`src/rtl/c2s_req_handler_if.sv`:
```
// Packet-side and memory-bus-side signals of c2s_req_handler, bundled.
// The slave modport is the handler's view; the master modport is the C-side driver and bus model.
interface c2s_req_handler_if #(
  parameter int DATA_SIZE = 16
);
  logic                     req;
  logic                     ack;
  logic [31:0]              id;
  logic [31:0]              fn;
  logic [31:0]              addr;
  logic [32*DATA_SIZE-1:0]  data;
  logic [31:0]              ret;

  logic                     bus_req;
  logic                     bus_we;
  logic [31:0]              bus_addr;
  logic [31:0]              bus_wdata;
  logic [31:0]              bus_id;
  logic                     bus_gnt;
  logic                     bus_rvalid;
  logic [31:0]              bus_rdata;

  modport master (
    output req, id, fn, addr, data,
    input  ack, ret,
    input  bus_req, bus_we, bus_addr, bus_wdata, bus_id,
    output bus_gnt, bus_rvalid, bus_rdata
  );

  modport slave (
    input  req, id, fn, addr, data,
    output ack, ret,
    output bus_req, bus_we, bus_addr, bus_wdata, bus_id,
    input  bus_gnt, bus_rvalid, bus_rdata
  );
endinterface

```
`src/rtl/c2s_req_handler.sv`:
```
// Consumes C-to-SV packets, executes the function code on a simple memory bus,
// and returns a 32-bit result through a four-phase req/ack handshake.
module c2s_req_handler #(
  parameter int DATA_SIZE = 16,
  parameter int TIMEOUT   = 1024,
  parameter int ADDR_STEP = 4
) (
  input logic              clk,
  input logic              rst_n,
  c2s_req_handler_if.slave c2s
);

  localparam int BW = $clog2(DATA_SIZE) + 1;
  localparam int WW = $clog2(TIMEOUT + 1);
  localparam int DW = 32 * (DATA_SIZE - 1);
  localparam int IW = $clog2(DW);

  localparam logic [2:0] IDLE    = 3'd0;
  localparam logic [2:0] CAPTURE = 3'd1;
  localparam logic [2:0] WR      = 3'd2;
  localparam logic [2:0] RD      = 3'd3;
  localparam logic [2:0] RD_WAIT = 3'd4;
  localparam logic [2:0] DONE    = 3'd5;

  logic [2:0]    r_state;
  logic          r_req_meta;
  logic          r_req_s;
  logic [DW-1:0] r_data;      // payload words 1..DATA_SIZE-1; word 0 is consumed at CAPTURE
  logic [BW-1:0] r_beat;
  logic [BW-1:0] r_nbeats;
  logic [WW-1:0] r_wait;
  logic          r_ack;
  logic [31:0]   r_ret;
  logic          r_bus_req;
  logic          r_bus_we;
  logic [31:0]   r_bus_addr;
  logic [31:0]   r_bus_wdata;
  logic [31:0]   r_bus_id;

  logic [31:0]   w_burst_cnt;
  logic [BW-1:0] w_next_beat;
  logic [IW-1:0] w_sel;
  logic [31:0]   w_next_wdata;
  logic          w_timeout;

  assign w_burst_cnt = (c2s.data[31:0] > 32'(DATA_SIZE - 1)) ? 32'(DATA_SIZE - 1)
                                                             : c2s.data[31:0];
  assign w_next_beat = r_beat + BW'(1);
  assign w_sel       = IW'(32 * int'(w_next_beat));
  assign w_timeout   = (r_wait == WW'(TIMEOUT - 1));

  // Burst beat k+1 carries payload word k+2, i.e. captured word k+1.
  always_comb begin
    // NOTE: default first so no path leaves w_next_wdata unassigned (no latch).
    w_next_wdata = '0;
    if (int'(w_next_beat) < DATA_SIZE - 1)
      w_next_wdata = r_data[w_sel +: 32];
  end

  // NOTE: the payload store has no reset; it is only read after CAPTURE has written it.
  always_ff @(posedge clk) begin
    if (r_state == CAPTURE)
      r_data <= c2s.data[32*DATA_SIZE-1:32];
  end

  // NOTE: all state below uses non-blocking assignments so every flop samples pre-edge values.
  always_ff @(posedge clk or negedge rst_n) begin
    if (!rst_n) begin
      r_state     <= IDLE;
      r_req_meta  <= 1'b0;
      r_req_s     <= 1'b0;
      r_beat      <= '0;
      r_nbeats    <= '0;
      r_wait      <= '0;
      r_ack       <= 1'b0;
      r_ret       <= '0;
      r_bus_req   <= 1'b0;
      r_bus_we    <= 1'b0;
      r_bus_addr  <= '0;
      r_bus_wdata <= '0;
      r_bus_id    <= '0;
    end else begin
      r_req_meta <= c2s.req;
      r_req_s    <= r_req_meta;

      case (r_state)
        IDLE: begin
          if (r_req_s && !r_ack)
            r_state <= CAPTURE;
        end

        CAPTURE: begin
          r_bus_id   <= c2s.id;
          r_bus_addr <= c2s.addr;
          r_beat     <= '0;
          r_wait     <= '0;
          r_ret      <= '0;
          case (c2s.fn)
            32'd0: begin
              r_ack   <= 1'b1;
              r_state <= DONE;
            end
            32'd1: begin
              r_nbeats    <= BW'(1);
              r_bus_req   <= 1'b1;
              r_bus_we    <= 1'b1;
              r_bus_wdata <= c2s.data[31:0];
              r_state     <= WR;
            end
            32'd2: begin
              r_bus_req <= 1'b1;
              r_bus_we  <= 1'b0;
              r_state   <= RD;
            end
            32'd3: begin
              if (w_burst_cnt == 32'd0) begin
                r_ack   <= 1'b1;
                r_state <= DONE;
              end else begin
                r_nbeats    <= w_burst_cnt[BW-1:0];
                r_bus_req   <= 1'b1;
                r_bus_we    <= 1'b1;
                r_bus_wdata <= c2s.data[63:32];
                r_state     <= WR;
              end
            end
            default: begin
              r_ret   <= 32'hFFFF_FFFF;
              r_ack   <= 1'b1;
              r_state <= DONE;
            end
          endcase
        end

        WR: begin
          if (c2s.bus_gnt) begin
            r_wait <= '0;
            if (w_next_beat < r_nbeats) begin
              r_beat      <= w_next_beat;
              r_bus_addr  <= r_bus_addr + 32'(ADDR_STEP);
              r_bus_wdata <= w_next_wdata;
            end else begin
              r_bus_req <= 1'b0;
              r_ret     <= 32'(r_nbeats);
              r_ack     <= 1'b1;
              r_state   <= DONE;
            end
          end else if (w_timeout) begin
            r_bus_req <= 1'b0;
            r_ret     <= 32'hFFFF_FFFE;
            r_ack     <= 1'b1;
            r_state   <= DONE;
          end else begin
            r_wait <= r_wait + WW'(1);
          end
        end

        RD: begin
          if (c2s.bus_gnt) begin
            r_bus_req <= 1'b0;
            r_wait    <= '0;
            if (c2s.bus_rvalid) begin
              r_ret   <= c2s.bus_rdata;
              r_ack   <= 1'b1;
              r_state <= DONE;
            end else begin
              r_state <= RD_WAIT;
            end
          end else if (w_timeout) begin
            r_bus_req <= 1'b0;
            r_ret     <= 32'hFFFF_FFFE;
            r_ack     <= 1'b1;
            r_state   <= DONE;
          end else begin
            r_wait <= r_wait + WW'(1);
          end
        end

        RD_WAIT: begin
          if (c2s.bus_rvalid) begin
            r_ret   <= c2s.bus_rdata;
            r_ack   <= 1'b1;
            r_state <= DONE;
          end else if (w_timeout) begin
            r_ret   <= 32'hFFFF_FFFE;
            r_ack   <= 1'b1;
            r_state <= DONE;
          end else begin
            r_wait <= r_wait + WW'(1);
          end
        end

        DONE: begin
          if (!r_req_s) begin
            r_ack   <= 1'b0;
            r_state <= IDLE;
          end
        end

        default: r_state <= IDLE;
      endcase
    end
  end

  assign c2s.ack       = r_ack;
  assign c2s.ret       = r_ret;
  assign c2s.bus_req   = r_bus_req;
  assign c2s.bus_we    = r_bus_we;
  assign c2s.bus_addr  = r_bus_addr;
  assign c2s.bus_wdata = r_bus_wdata;
  assign c2s.bus_id    = r_bus_id;

endmodule

```
`src/flat_wrapper.sv`:
```
// flat-port wrapper written by rule: the top's interface ports become plain ports
module c2s_req_handler_flat 
#(
  parameter int DATA_SIZE = 16,
  parameter int TIMEOUT   = 1024,
  parameter int ADDR_STEP = 4
)
  (clk, rst_n, c2s_req, c2s_id, c2s_fn, c2s_addr, c2s_data, c2s_ack, c2s_ret, c2s_bus_req, c2s_bus_we, c2s_bus_addr, c2s_bus_wdata, c2s_bus_id, c2s_bus_gnt, c2s_bus_rvalid, c2s_bus_rdata);
  c2s_req_handler_if #(.DATA_SIZE(DATA_SIZE)) c2s_i ();
  input logic clk;
  input logic rst_n;
  input wire logic [$bits(c2s_i.req)-1:0] c2s_req;
  input wire logic [$bits(c2s_i.id)-1:0] c2s_id;
  input wire logic [$bits(c2s_i.fn)-1:0] c2s_fn;
  input wire logic [$bits(c2s_i.addr)-1:0] c2s_addr;
  input wire logic [$bits(c2s_i.data)-1:0] c2s_data;
  output wire logic [$bits(c2s_i.ack)-1:0] c2s_ack;
  output wire logic [$bits(c2s_i.ret)-1:0] c2s_ret;
  output wire logic [$bits(c2s_i.bus_req)-1:0] c2s_bus_req;
  output wire logic [$bits(c2s_i.bus_we)-1:0] c2s_bus_we;
  output wire logic [$bits(c2s_i.bus_addr)-1:0] c2s_bus_addr;
  output wire logic [$bits(c2s_i.bus_wdata)-1:0] c2s_bus_wdata;
  output wire logic [$bits(c2s_i.bus_id)-1:0] c2s_bus_id;
  input wire logic [$bits(c2s_i.bus_gnt)-1:0] c2s_bus_gnt;
  input wire logic [$bits(c2s_i.bus_rvalid)-1:0] c2s_bus_rvalid;
  input wire logic [$bits(c2s_i.bus_rdata)-1:0] c2s_bus_rdata;
  assign c2s_i.req = c2s_req;
  assign c2s_i.id = c2s_id;
  assign c2s_i.fn = c2s_fn;
  assign c2s_i.addr = c2s_addr;
  assign c2s_i.data = c2s_data;
  assign c2s_ack = c2s_i.ack;
  assign c2s_ret = c2s_i.ret;
  assign c2s_bus_req = c2s_i.bus_req;
  assign c2s_bus_we = c2s_i.bus_we;
  assign c2s_bus_addr = c2s_i.bus_addr;
  assign c2s_bus_wdata = c2s_i.bus_wdata;
  assign c2s_bus_id = c2s_i.bus_id;
  assign c2s_i.bus_gnt = c2s_bus_gnt;
  assign c2s_i.bus_rvalid = c2s_bus_rvalid;
  assign c2s_i.bus_rdata = c2s_bus_rdata;
  c2s_req_handler #(.DATA_SIZE(DATA_SIZE), .TIMEOUT(TIMEOUT), .ADDR_STEP(ADDR_STEP)) u_core (.clk(clk), .rst_n(rst_n), .c2s(c2s_i));
endmodule
```
`config.mk`:
```
export PLATFORM = asap7
export DESIGN_NAME = c2s_req_handler_flat
export DESIGN_NICKNAME = d
export VERILOG_FILES = /design/src/rtl/c2s_req_handler_if.sv /design/src/rtl/c2s_req_handler.sv /design/src/flat_wrapper.sv
export SDC_FILE = /design/constraint.sdc
export NUM_CORES = 1
export LEC_CHECK = 0
export BUFFER_PORTS_ARGS = -buffer_cell BUFx2_ASAP7_75t_R
export CAP_MARGIN = 20
export CELL_PAD_IN_SITES_DETAIL_PLACEMENT = 1
export CELL_PAD_IN_SITES_GLOBAL_PLACEMENT = 2
export CORE_UTILIZATION = 35
export CORNER = BC
export DETAILED_ROUTE_END_ITERATION = 7
export PLACE_DENSITY = 0.77
export RECOVER_POWER = 50
export REMOVE_ABC_BUFFERS = 1
export SLEW_MARGIN = 30
export SYNTH_ARGS = -nofsm -noshare
export SYNTH_HDL_FRONTEND = slang
export SYNTH_SLANG_ARGS = --single-unit
```
`constraint.sdc`:
```
# times in ps, capacitances in fF
create_clock -name clk -period 360 [get_ports clk]
set_input_delay 18 -clock clk [delete_from_list [all_inputs] [get_ports clk]]
set_output_delay 18 -clock clk [all_outputs]
set_load 2 [all_outputs]
```
==> results of run 1 <==
-- per-layer routing --
metal,GRT usage,vias to the layer above,part of all wire
M7,0,-,0
M1,-,17206,-
M2,0.289,25313,0.35
M6,0,0,0
M4,0.0500,508,0.12
M3,0.245,3156,0.50
M5,0.0274,2,0.036
-- cell usage in the layout, fill, tap and decap left out, drive strengths merged, types with 161 or more instances in the layout --
master / Yosys / final
NOR2: 299 / 299
BUF: 270 / 2956
AO21: 709 / 709
OA211: 201 / 201
OA21: 161 / 161
NAND2: 220 / 220
INV: 319 / 328
DFFHQN: 480 / 480
AND2: 280 / 280
-- state kept, by name, indices dropped and copies added, names as in the netlist, 3 cells and up --
signal	count
u_core.c2s.bus_wdata	32
u_core.r_wait	11
u_core.r_state	3
u_core.r_nbeats	4
u_core.c2s.ret	32
u_core.r_data	480
u_core.c2s.bus_addr	32
u_core.r_beat	5
u_core.c2s.bus_id	32
-- power by group --
group	switching (uW)	internal, uW	leakage (uW)
Combinational	3600	4730	0.294
Clock	1060	1090	0.0146
Sequential	842	4910	0.0930
Total	5500	10700	0.401
-- stage by stage --
stage / hold slack [ps] / util
2_1_floorplan: 1.10 / -
3_3_place_gp: 20.0 / 0.402
3_5_place_dp: 19.9 / 0.402
4_1_cts: -48.7 / 0.467
5_1_grt: -18.5 / 0.529
6_report: -12.3 / 0.529
-- worst paths after layout --
| kind | slack (ps) | start | cells after the start | endpoint |
|---|---|---|---|---|
| max | 10 | u_core.r_state[1] | 7 | u_core.r_data[278] |
| min in group asynchronous | 27 | rst_n | 6 | u_core.r_wait[1] |
| min reg2reg | 32 | u_core.r_req_meta | 1 | u_core.r_req_s |
| max reg2reg | 10 | u_core.r_state[1] | 7 | u_core.r_data[278] |
| min | -12 | c2s_data[131] | 5 | u_core.r_data[99] |
| max in group asynchronous | 266 | rst_n | 6 | u_core.c2s.bus_wdata[15] |
-- timing repair --
| action | in CTS | in global routing |
|---|---|---|
| setup buffers | 0 | 0 |
| endpoints found under the hold margin | 670 | 666 |
| hold buffers | 927 | 1112 |
-- final cells by class --
class                      count  area, um2
clock buffer                  56       13.8
clock inverter                12       1.88
fill                        9878        601
inverter                     319       14.0
multi-input combinational   2257        217
sequential                   636        199
tap                          331       9.65
tie                          156       6.82
timing repair buffer        2900        213
-- Yosys cell counts (3+ instances only) --
master	number	area (um2)
DFFHQNx1	480	140
OA211x2	201	23.4
NAND2x1	220	19.2
OR2x4	3	0.350
OR2x2	50	4.37
AO221x1	38	5.54
NOR2x1	299	26.2
OAI22x1	35	5.10
OA22x2	34	4.96
OR5x1	11	1.28
INVx1	319	14.0
BUFx2	265	19.3
DFFASRHQNx1	156	59.1
OA21x2	161	16.4
AO32x1	3	0.350
AND2x2	279	24.4
OR4x1	27	2.76
AO21x1	709	62.0
BUFx3	5	0.437
AND3x1	17	1.49
OR3x4	3	0.394
OR4x2	4	0.467
AOI21x1	11	1.28
OAI21x1	57	6.65
OR3x1	69	6.04
AOI22x1	14	2.04
-- kinds of logic (layout without fill, tap and decap cells) --
group                  count (synthesis)  in the layout  synth area share
XOR/XNOR                               3              3           0.00107
other                                  1            156         0.0000973
buffers and inverters                589           3287            0.0750
AO/OA/AOI/OAI                       1266           1266             0.286
AND/OR/NAND/NOR                      988            988             0.195
flip-flops                           636            636             0.443
-- critical path: cells and delay by family (launching register included) --
kind	cells	cell delay (ps)
AND/OR/NAND/NOR	2	86
buffers and inverters	4	151
AO/OA/AOI/OAI	1	16
flip-flops	1	51
==> reports/results.ini, run 1 <==
[logic_synthesis]
async_reset_ff_frac=0.245
ys_seq_area_frac=0.443
ys.warnings.count=1
syn_area_um2=449
ys.flop_type=DFFHQNx1
synth_seq_cells=636
synthDistinctLibCells=37
synth.avg_cell_area_um2=0.129
synthCells=3483

[clocking]
insertion_delay_ps=77
cts_root_buf=BUFx8
cts_tree=built
cts.htree.levels=2
path_clk_slew_ps=20
cts_made_buffers=38
cts.repair.resized=0
cts_sinks=636
clock_path_buffers=3

[placed_design]
post_dp_cell_area_um2=512
pre_cts_ws_ps=42.6
routabilityCongestion=0.586
io_buffer_count=775
place_hpwl_mm=10.5
place_inst=4560

[drt]
drtIter0Drc=805
routed-wl-m4_mm=2.17
antenna_left=0
drt_wl_total_mm=18.3
m3_length_mm=9.08
routed_via_density=6.93
remaining_drc_errors=0
dr.pass1.iters=7
wl_m2_mm=6.38
avgRoutedWirePerCell_um=2.74
vias=46185

[critical_path]
required_ps=430
path_cells=BUFx2 > AND3x4 > BUFx2 > AND2x2 > BUFx2 > AO21x1 > BUFx2
start_kind=flip-flop
criticalPathCategory=flip-flop to flip-flop
cp_slowest_stage_delay_ps=93
endpoint_kind=flip-flop
crit_fanout=76
crit_arrival_ps=420
cpMaxStageDelayCell=BUFx2
path_common_cell=BUFx2

[status]
violations=negative hold slack
status=finished, violations left

[sta]
fin_crit_ps=350
relSlewSlack=0.192
finalCritPeriodShare=0.972
finalSetupViolCount=0
setup_tns_ps=0
finalHoldViolations=294
hold_slack_ps=-12.3
clock.fmax_ghz=2.86
worst_slew_pin_slew_ps=259
fin_ws_ps=10.1
finClkSkew_ps=7.51
grt_setup_unrepaired=no
maxSlewViolCount=0

[floorplan]
core-area_um2=1280
initial_utilization=0.352
die_x_um=37.8
die_area_um2=1430
fp.dieH_um=37.8
io_pins=776
rows=132

[layout]
final_area_um2=675
diodes=0
final_nets=6953
finalNonFillerCells=6667
final_layout_size_suffix_gt1_frac=0.586
area_growth_syn_to_layout_pct=50.3

[power]
static-leakage-power_uw=0.401
powerDensity_nw_per_um2=24000
ir_drop_mv=7.54
power.total_uw=16200

[hold_path]
hp-class=input port to flip-flop

[flow_run]
cap_viol_max_count=0

[global_routing]
grt_pass1_wl_mm=22.1
grt_pass1_vias=37451
grt_overflow=0
grt_use_total=0.125
grt_max_degree=97

No activity file was read; power rests on OpenSTA's default activity.
==> run 2: changes to the inputs <==
MAX_ROUTING_LAYER = M5   (was unset)
RECOVER_POWER = 100   (was 50)
==> run 2 against run 1 <==
  * Count of clock-buffer cells in the layout down 1
  * Global-route usage up 4.0 points
  * Worst setup slack worse by 2.5 ps
  * Final area up 0.13%
  * Critical path depth unchanged
  * Non-clock buffer count up 6
  * Largest cell class unchanged
  * Maximum frequency down 0.72%
  * The flow still finishes with violations (negative hold slack)
==> reports/results.ini, run 2 (synthesis results as in run 1) <==
[status]
status=finished, violations left  ; unchanged
violations=negative hold slack  ; unchanged

[sta]
grt_setup_unrepaired=no  ; unchanged
fin_crit_ps=352  ; was 350 ps
finalCritPeriodShare=0.979  ; was 0.972
worst_slew_pin_slew_ps=238  ; was 259 ps
finalSetupViolCount=0  ; unchanged
hold_slack_ps=-9.92  ; was -12.3 ps
clock.fmax_ghz=2.84  ; was 2.86 GHz
maxSlewViolCount=0  ; unchanged
fin_ws_ps=7.56  ; was 10.1 ps
relSlewSlack=0.257  ; was 0.192
finClkSkew_ps=8.44  ; was 7.51 ps
finalHoldViolations=270  ; was 294

[critical_path]
endpoint_kind=flip-flop  ; unchanged
cp_slowest_stage_delay_ps=57  ; was 93 ps
crit_fanout=59  ; was 76
cpLargestDelayFamily=buffers and inverters  ; unchanged
cpMaxStageDelayCell=OR3x4  ; was BUFx2
criticalPathCategory=flip-flop to flip-flop  ; unchanged
path_buf_inv=4  ; unchanged
path_common_cell=BUFx2  ; unchanged
start_kind=flip-flop  ; unchanged
crit_arrival_ps=418  ; was 420 ps
path_cells=INVx1 > OR3x4 > BUFx2 > BUFx16f > NAND2x1 > OA21x2 > BUFx2  ; was BUFx2 > AND3x4 > BUFx2 > AND2x2 > BUFx2 > AO21x1 > BUFx2
required_ps=426  ; was 430 ps

[clocking]
path_clk_slew_ps=17  ; was 20 ps
insertion_delay_ps=78  ; was 77 ps
cts_made_buffers=37  ; was 38
cts_root_buf=BUFx8  ; unchanged
cts.htree.levels=2  ; unchanged
cts_tree=built  ; unchanged
clock_path_buffers=3  ; unchanged
cts.repair.resized=0  ; unchanged
cts_sinks=636  ; unchanged

[global_routing]
grt_overflow=0  ; unchanged
grt_use_total=0.165  ; was 0.125
grt_pass1_vias=37396  ; was 37451
grt_pass1_wl_mm=22.5  ; was 22.1 mm
grt_max_degree=78  ; was 97

[layout]
regArea_um2=199  ; unchanged
area_growth_syn_to_layout_pct=50.5  ; was 50.3%
largest_register_ffs=480  ; unchanged
layout_common_cells=BUFx2, AO21x1, DFFHQNx1, INVx1, NOR2x1  ; unchanged
diodes=0  ; unchanged
final_common_cell=BUFx2  ; unchanged
final_layout_size_suffix_gt1_frac=0.587  ; was 0.586
utilization=0.530  ; was 0.529
multiInputGateArea_um2=217  ; about the same
final_nets=6958  ; was 6953
nFillCells=9883  ; was 9878
largest_register=u_core.r_data  ; unchanged

[power]
combPwrFrac=0.507  ; was 0.514
static-leakage-power_uw=0.402  ; was 0.401 uW
p_sw_frac=0.339  ; about the same
pwr-share-clk=0.139  ; was 0.132
power.total_uw=16300  ; was 16200 uW
intPower_uw=10800  ; was 10700 uW
ir_drop_mv=6.76  ; was 7.54 mV
switchingPower_uw=5510  ; was 5500 uW
seqPwrFrac=0.354  ; about the same
powerDensity_nw_per_um2=24100  ; was 24000 nW/um2

[drt]
vias=46302  ; was 46185
avgRoutedWirePerCell_um=2.79  ; was 2.74 um
antenna_left=0  ; unchanged
m3_length_mm=9.26  ; was 9.08 mm
dr.pass1.iters=6  ; was 7
drt_wl_total_mm=18.6  ; was 18.3 mm
routed-wl-m4_mm=2.10  ; was 2.17 mm
remaining_drc_errors=0  ; unchanged
wl_m2_mm=6.51  ; was 6.38 mm
drtIter0Drc=907  ; was 805
routed_via_density=6.94  ; was 6.93

[placed_design]
pre_cts_ws_ps=39.0  ; was 42.6 ps
io_buffer_count=775  ; unchanged
place_hpwl_mm=10.6  ; was 10.5 mm
routabilityCongestion=0.640  ; was 0.586

[flow_run]
cap_viol_max_count=0  ; unchanged

[floorplan]
io_pins=776  ; unchanged
initial_utilization=0.352  ; unchanged
rows=132  ; unchanged
core-area_um2=1280  ; unchanged
fp.dieH_um=37.8  ; unchanged
die_area_um2=1430  ; unchanged
die_x_um=37.8  ; unchanged

[hold_path]
hp-class=input port to flip-flop  ; unchanged

[run 2: timing repair]
item	CTS	global route
hold buffers	927	1113
setup buffers	0	0
hold endpoints to repair	676	666
[run 2: power groups by stage]
stage                     combinational, uW  sequential [uW]  clock [uW]
after global routing                   8560             5810        2330
final                                  8250             5760        2260
after global placement                 5900             5780           0
after CTS                              7010             5710        2260
after floorplan                        3700             4470           0
after detailed placement               5930             5790           0
[run 2: worst min-delay path, stage by stage]
cell and delay (ps):
BUFx2 11, BUFx2 12, BUFx2 12, AO21x1 14, BUFx2 13
[run 2: stage by stage]
stage,cells,TNS (ps),instance area [um2],hold WS [ps]
after floorplan,3368,-912106,436,1.10
after global placement,4563,0,513,20.1
after detailed placement,4563,0,513,20.1
after CTS,5558,0,597,-47.4
after global routing,6673,0,676,-16.1
final,6673,0,676,-9.92
[run 2: routing by layer]
layer / global-route usage / share of wire
M4: 0.0394 / 0.11
M2: 0.302 / 0.35
M3: 0.251 / 0.50
M5: 0.0275 / 0.039
M6: - / 0
M7: - / 0
[run 2: worst paths after layout]
path | slack [ps] | depth (start not counted) | endpoint | from
setup / recovery | 8 | 7 | u_core.r_data[45] | u_core.r_state[1]
hold / removal | -10 | 5 | u_core.r_data[310] | c2s_data[342]
setup reg to reg | 8 | 7 | u_core.r_data[45] | u_core.r_state[1]
hold reg to reg | 31 | 1 | u_core.r_req_s | u_core.r_req_meta
max in group asynchronous | 254 | 6 | u_core.c2s.bus_wdata[16] | rst_n
min in group asynchronous | 29 | 6 | u_core.c2s.ret[30] | rst_n
[run 2: cell type report]
| cell class | count | share of cell area |
|---|---|---|
| clock buffer | 55 | 0.0224 |
| clock inverter | 13 | 0.00164 |
| inverter | 319 | 0.0207 |
| multi-input combinational | 2257 | 0.321 |
| sequential | 636 | 0.294 |
| tap | 331 | 0.0143 |
| tie | 156 | 0.0101 |
| timing repair buffer | 2906 | 0.316 |
==> run 3: changes to the inputs <==
CORE_MARGIN = 0.5   (was unset)
CTS_BUF_LIST = BUFx4_ASAP7_75t_R   (was unset)
REMOVE_ABC_BUFFERS = unset   (was 1)
==> run 3 against run 2 <==
  * The flow finishes with violations (negative hold slack, negative setup slack)
  * Via count increased by 2.0%
  * Final cell count is 2.4% higher
  * Global-route usage is 2.1 points higher
  * Largest cell class unchanged
  * Utilization rose by 0.48 points
  * First-iteration DRC count up 24%
  * Sequential share of layout area down 0.22 points
  * Routed wire length increased by 4.7%
  * Sequential power is essentially flat
  * Die area fell by 5.2%
  * Maximum frequency fell by 7.5%
==> reports/results.ini, run 3 (synthesis results as in run 1) <==
[sta]
clock.fmax_ghz=2.63  ; was 2.84 GHz
finalCritPeriodShare=1.06  ; was 0.979
finClkSkew_ps=8.20  ; was 8.44 ps
relSlewSlack=0.0712  ; was 0.257
worst_slew_pin_slew_ps=297  ; was 238 ps
maxSlewViolCount=0  ; unchanged
fin_crit_ps=381  ; was 352 ps
hold_slack_ps=-23.5  ; was -9.92 ps
setup_tns_ps=-98.6  ; was 0 ps
finalHoldViolations=341  ; was 270
fin_ws_ps=-20.9  ; was 7.56 ps
finalSetupViolCount=10  ; was 0

[clocking]
clock_path_buffers=3  ; unchanged
cts_sinks=636  ; unchanged
path_clk_slew_ps=15  ; was 17 ps
cts_made_buffers=113  ; was 37
cts_root_buf=BUFx4  ; was BUFx8
insertion_delay_ps=89  ; was 78 ps
cts_tree=built  ; unchanged
post-cts-setup-buffer-count=0  ; unchanged
cts.repair.resized=0  ; unchanged
cts.htree.levels=3  ; was 2

[critical_path]
crit_fanout=90  ; was 59
crit_cells=9  ; was 7
endpoint_kind=flip-flop  ; unchanged
required_ps=432  ; was 426 ps
cpMaxStageDelayCell=DFFASRHQNx1  ; was OR3x4
r2r_end=u_core.c2s.bus_wdata[18]  ; was u_core.r_data[45]
reg2regPathDepth=9  ; was 7
rrSetupSlack_ps=-21  ; was 8 ps
crit_start=u_core.r_beat[1]  ; was u_core.r_state[1]
critPathCapture=u_core.c2s.bus_wdata[18]  ; was u_core.r_data[45]
path_cells=BUFx6f > BUFx6f > NAND2x1 > OA211x2 > OA21x2 > AO21x1 > AO21x1 > AO221x1 > OA21x2  ; was INVx1 > OR3x4 > BUFx2 > BUFx16f > NAND2x1 > OA21x2 > BUFx2
r2r_start=u_core.r_beat[1]  ; was u_core.r_state[1]
path_buf_inv=2  ; was 4
cp_slowest_stage_delay_ps=46  ; was 57 ps
criticalPathCategory=flip-flop to flip-flop  ; unchanged
start_kind=flip-flop  ; unchanged
cpLargestDelayFamily=compound AO/OA/AOI/OAI gates  ; was buffers and inverters
crit_arrival_ps=453  ; was 418 ps

[placed_design]
routabilityCongestion=0.670  ; was 0.640
io_buffer_count=775  ; unchanged
place_inst=4544  ; was 4563
pre_cts_ws_ps=50.2  ; was 39.0 ps
place_hpwl_mm=11.8  ; was 10.6 mm

[floorplan]
initial_utilization=0.353  ; was 0.352
io_pins=776  ; unchanged
core-area_um2=1270  ; was 1280 um2
die_x_um=36.8  ; was 37.8 um
fp.dieH_um=36.8  ; was 37.8 um
die_area_um2=1360  ; was 1430 um2
rows=132  ; unchanged

[global_routing]
grt_use_total=0.186  ; was 0.165
grt_max_degree=94  ; was 78
grt_pass1_vias=38067  ; was 37396
grt_pass1_wl_mm=23.5  ; was 22.5 mm
grt_overflow=0  ; unchanged

[drt]
routed_via_density=6.91  ; was 6.94
dr.pass1.iters=8  ; was 6
antenna_left=0  ; unchanged
vias=47250  ; was 46302
drt_wl_total_mm=19.5  ; was 18.6 mm
avgRoutedWirePerCell_um=2.85  ; was 2.79 um
drtIter0Drc=1128  ; was 907
remaining_drc_errors=0  ; unchanged

[flow_run]
cap_viol_max_count=0  ; unchanged

[layout]
nFillCells=9951  ; was 9883
final_common_cell=BUFx2  ; unchanged
area_growth_syn_to_layout_pct=51.6  ; was 50.5%
largest_register=u_core.r_data  ; unchanged
final_nets=7068  ; was 6958
diodes=0  ; unchanged
largest_register_ffs=480  ; unchanged
layout_common_cells=BUFx2, AO21x1, DFFHQNx1, INVx1, NOR2x1  ; unchanged
finalNonFillerCells=6836  ; was 6673
final_layout_size_suffix_gt1_frac=0.595  ; was 0.587

[power]
p_sw_frac=0.345  ; was 0.339
intPower_uw=10900  ; was 10800 uW
switchingPower_uw=5770  ; was 5510 uW
static-leakage-power_uw=0.402  ; about the same
combPwrFrac=0.520  ; was 0.507
ir_drop_mv=9.04  ; was 6.76 mV
pwr-share-clk=0.133  ; was 0.139
powerDensity_nw_per_um2=24500  ; was 24100 nW/um2
seqPwrFrac=0.347  ; was 0.354

[status]
status=finished, violations left  ; unchanged
violations=negative hold slack, negative setup slack  ; was negative hold slack

[hold_path]
hp-class=input port to flip-flop  ; unchanged

run 3: changes by cell type in the layout (fill, tap and decap cells not counted), moves of 3 or more:
| cell | change |
|---|---|
| BUFx4 | +170 |
| BUFx12 | -8 |
| BUFx16f | -35 |
| BUFx2 | +41 |
| INVx4 | -4 |
| OR3x1 | +3 |
| BUFx4f | -5 |
| INVx3 | -4 |
| BUFx8 | -5 |
| INVx1 | +10 |
| BUFx6f | +6 |
| INVx2 | +13 |
| BUFx3 | -14 |
run 3: worst register-to-register path: cells and delay by family (launching register included):
kind            cells  stage delay, ps
buf+inv             2              66
flops               1              46
simple gates        1             131
compound gates      6             125
run 3: how the worst min path moves through the flow:
stage / start / end / slack, ps / cells past startpoint
floorplan: rst_n / u_core.c2s.ack / 1 / 0
global placement: c2s_req / u_core.r_req_meta / 20 / 1
detailed placement: c2s_req / u_core.r_req_meta / 20 / 1
CTS: c2s_data[380] / u_core.r_data[348] / -60 / 2
global route: c2s_data[490] / u_core.r_data[458] / -31 / 5
finish: c2s_data[201] / u_core.r_data[169] / -24 / 5
run 3: layout make-up:
type	count	area (um2)	area share
multi-input combinational	2257	217	0.318
timing repair buffer	2940	216	0.317
sequential	636	199	0.292
clock buffer	170	17.4	0.0255
inverter	319	14.0	0.0205
tap	331	9.65	0.0142
tie	156	6.82	0.0100
clock inverter	27	1.52	0.00223
run 3: power groups by stage:
stage	Combinational (uW)	Clock, uW	Sequential [uW]
final	8690	2220	5790
after global routing	8990	2320	5840
after CTS	7120	2190	5740
after detailed placement	6010	0	5820
after global placement	5980	0	5820
after floorplan	5060	0	5690
run 3: routing by layer:
layer  routed length (um)  GRT usage  vias up
M4                   2210     0.0596      614
M5                    684     0.0353        0
M6                      0          -        0
M2                   6630      0.319    25873
M3                   9930      0.287     3273
M7                      0          -        -
M1                      -          -    17490
run 3: per-stage QoR:
stage	util	power, uW	hold slack (ps)	cell area, um2
5_1_grt	0.535	17200	-31.1	681
2_1_floorplan	-	10800	1.10	456
6_report	0.535	16700	-23.5	681
4_1_cts	0.470	15000	-60.5	599
3_3_place_gp	0.401	11800	19.7	511
3_5_place_dp	0.401	11800	19.6	511
run 3: timing repair:
action / 4_1_cts / 5_1_grt
endpoints found under the hold margin: 714 / 720
setup endpoints to repair: 0 / 0
hold buffers: 951 / 1142
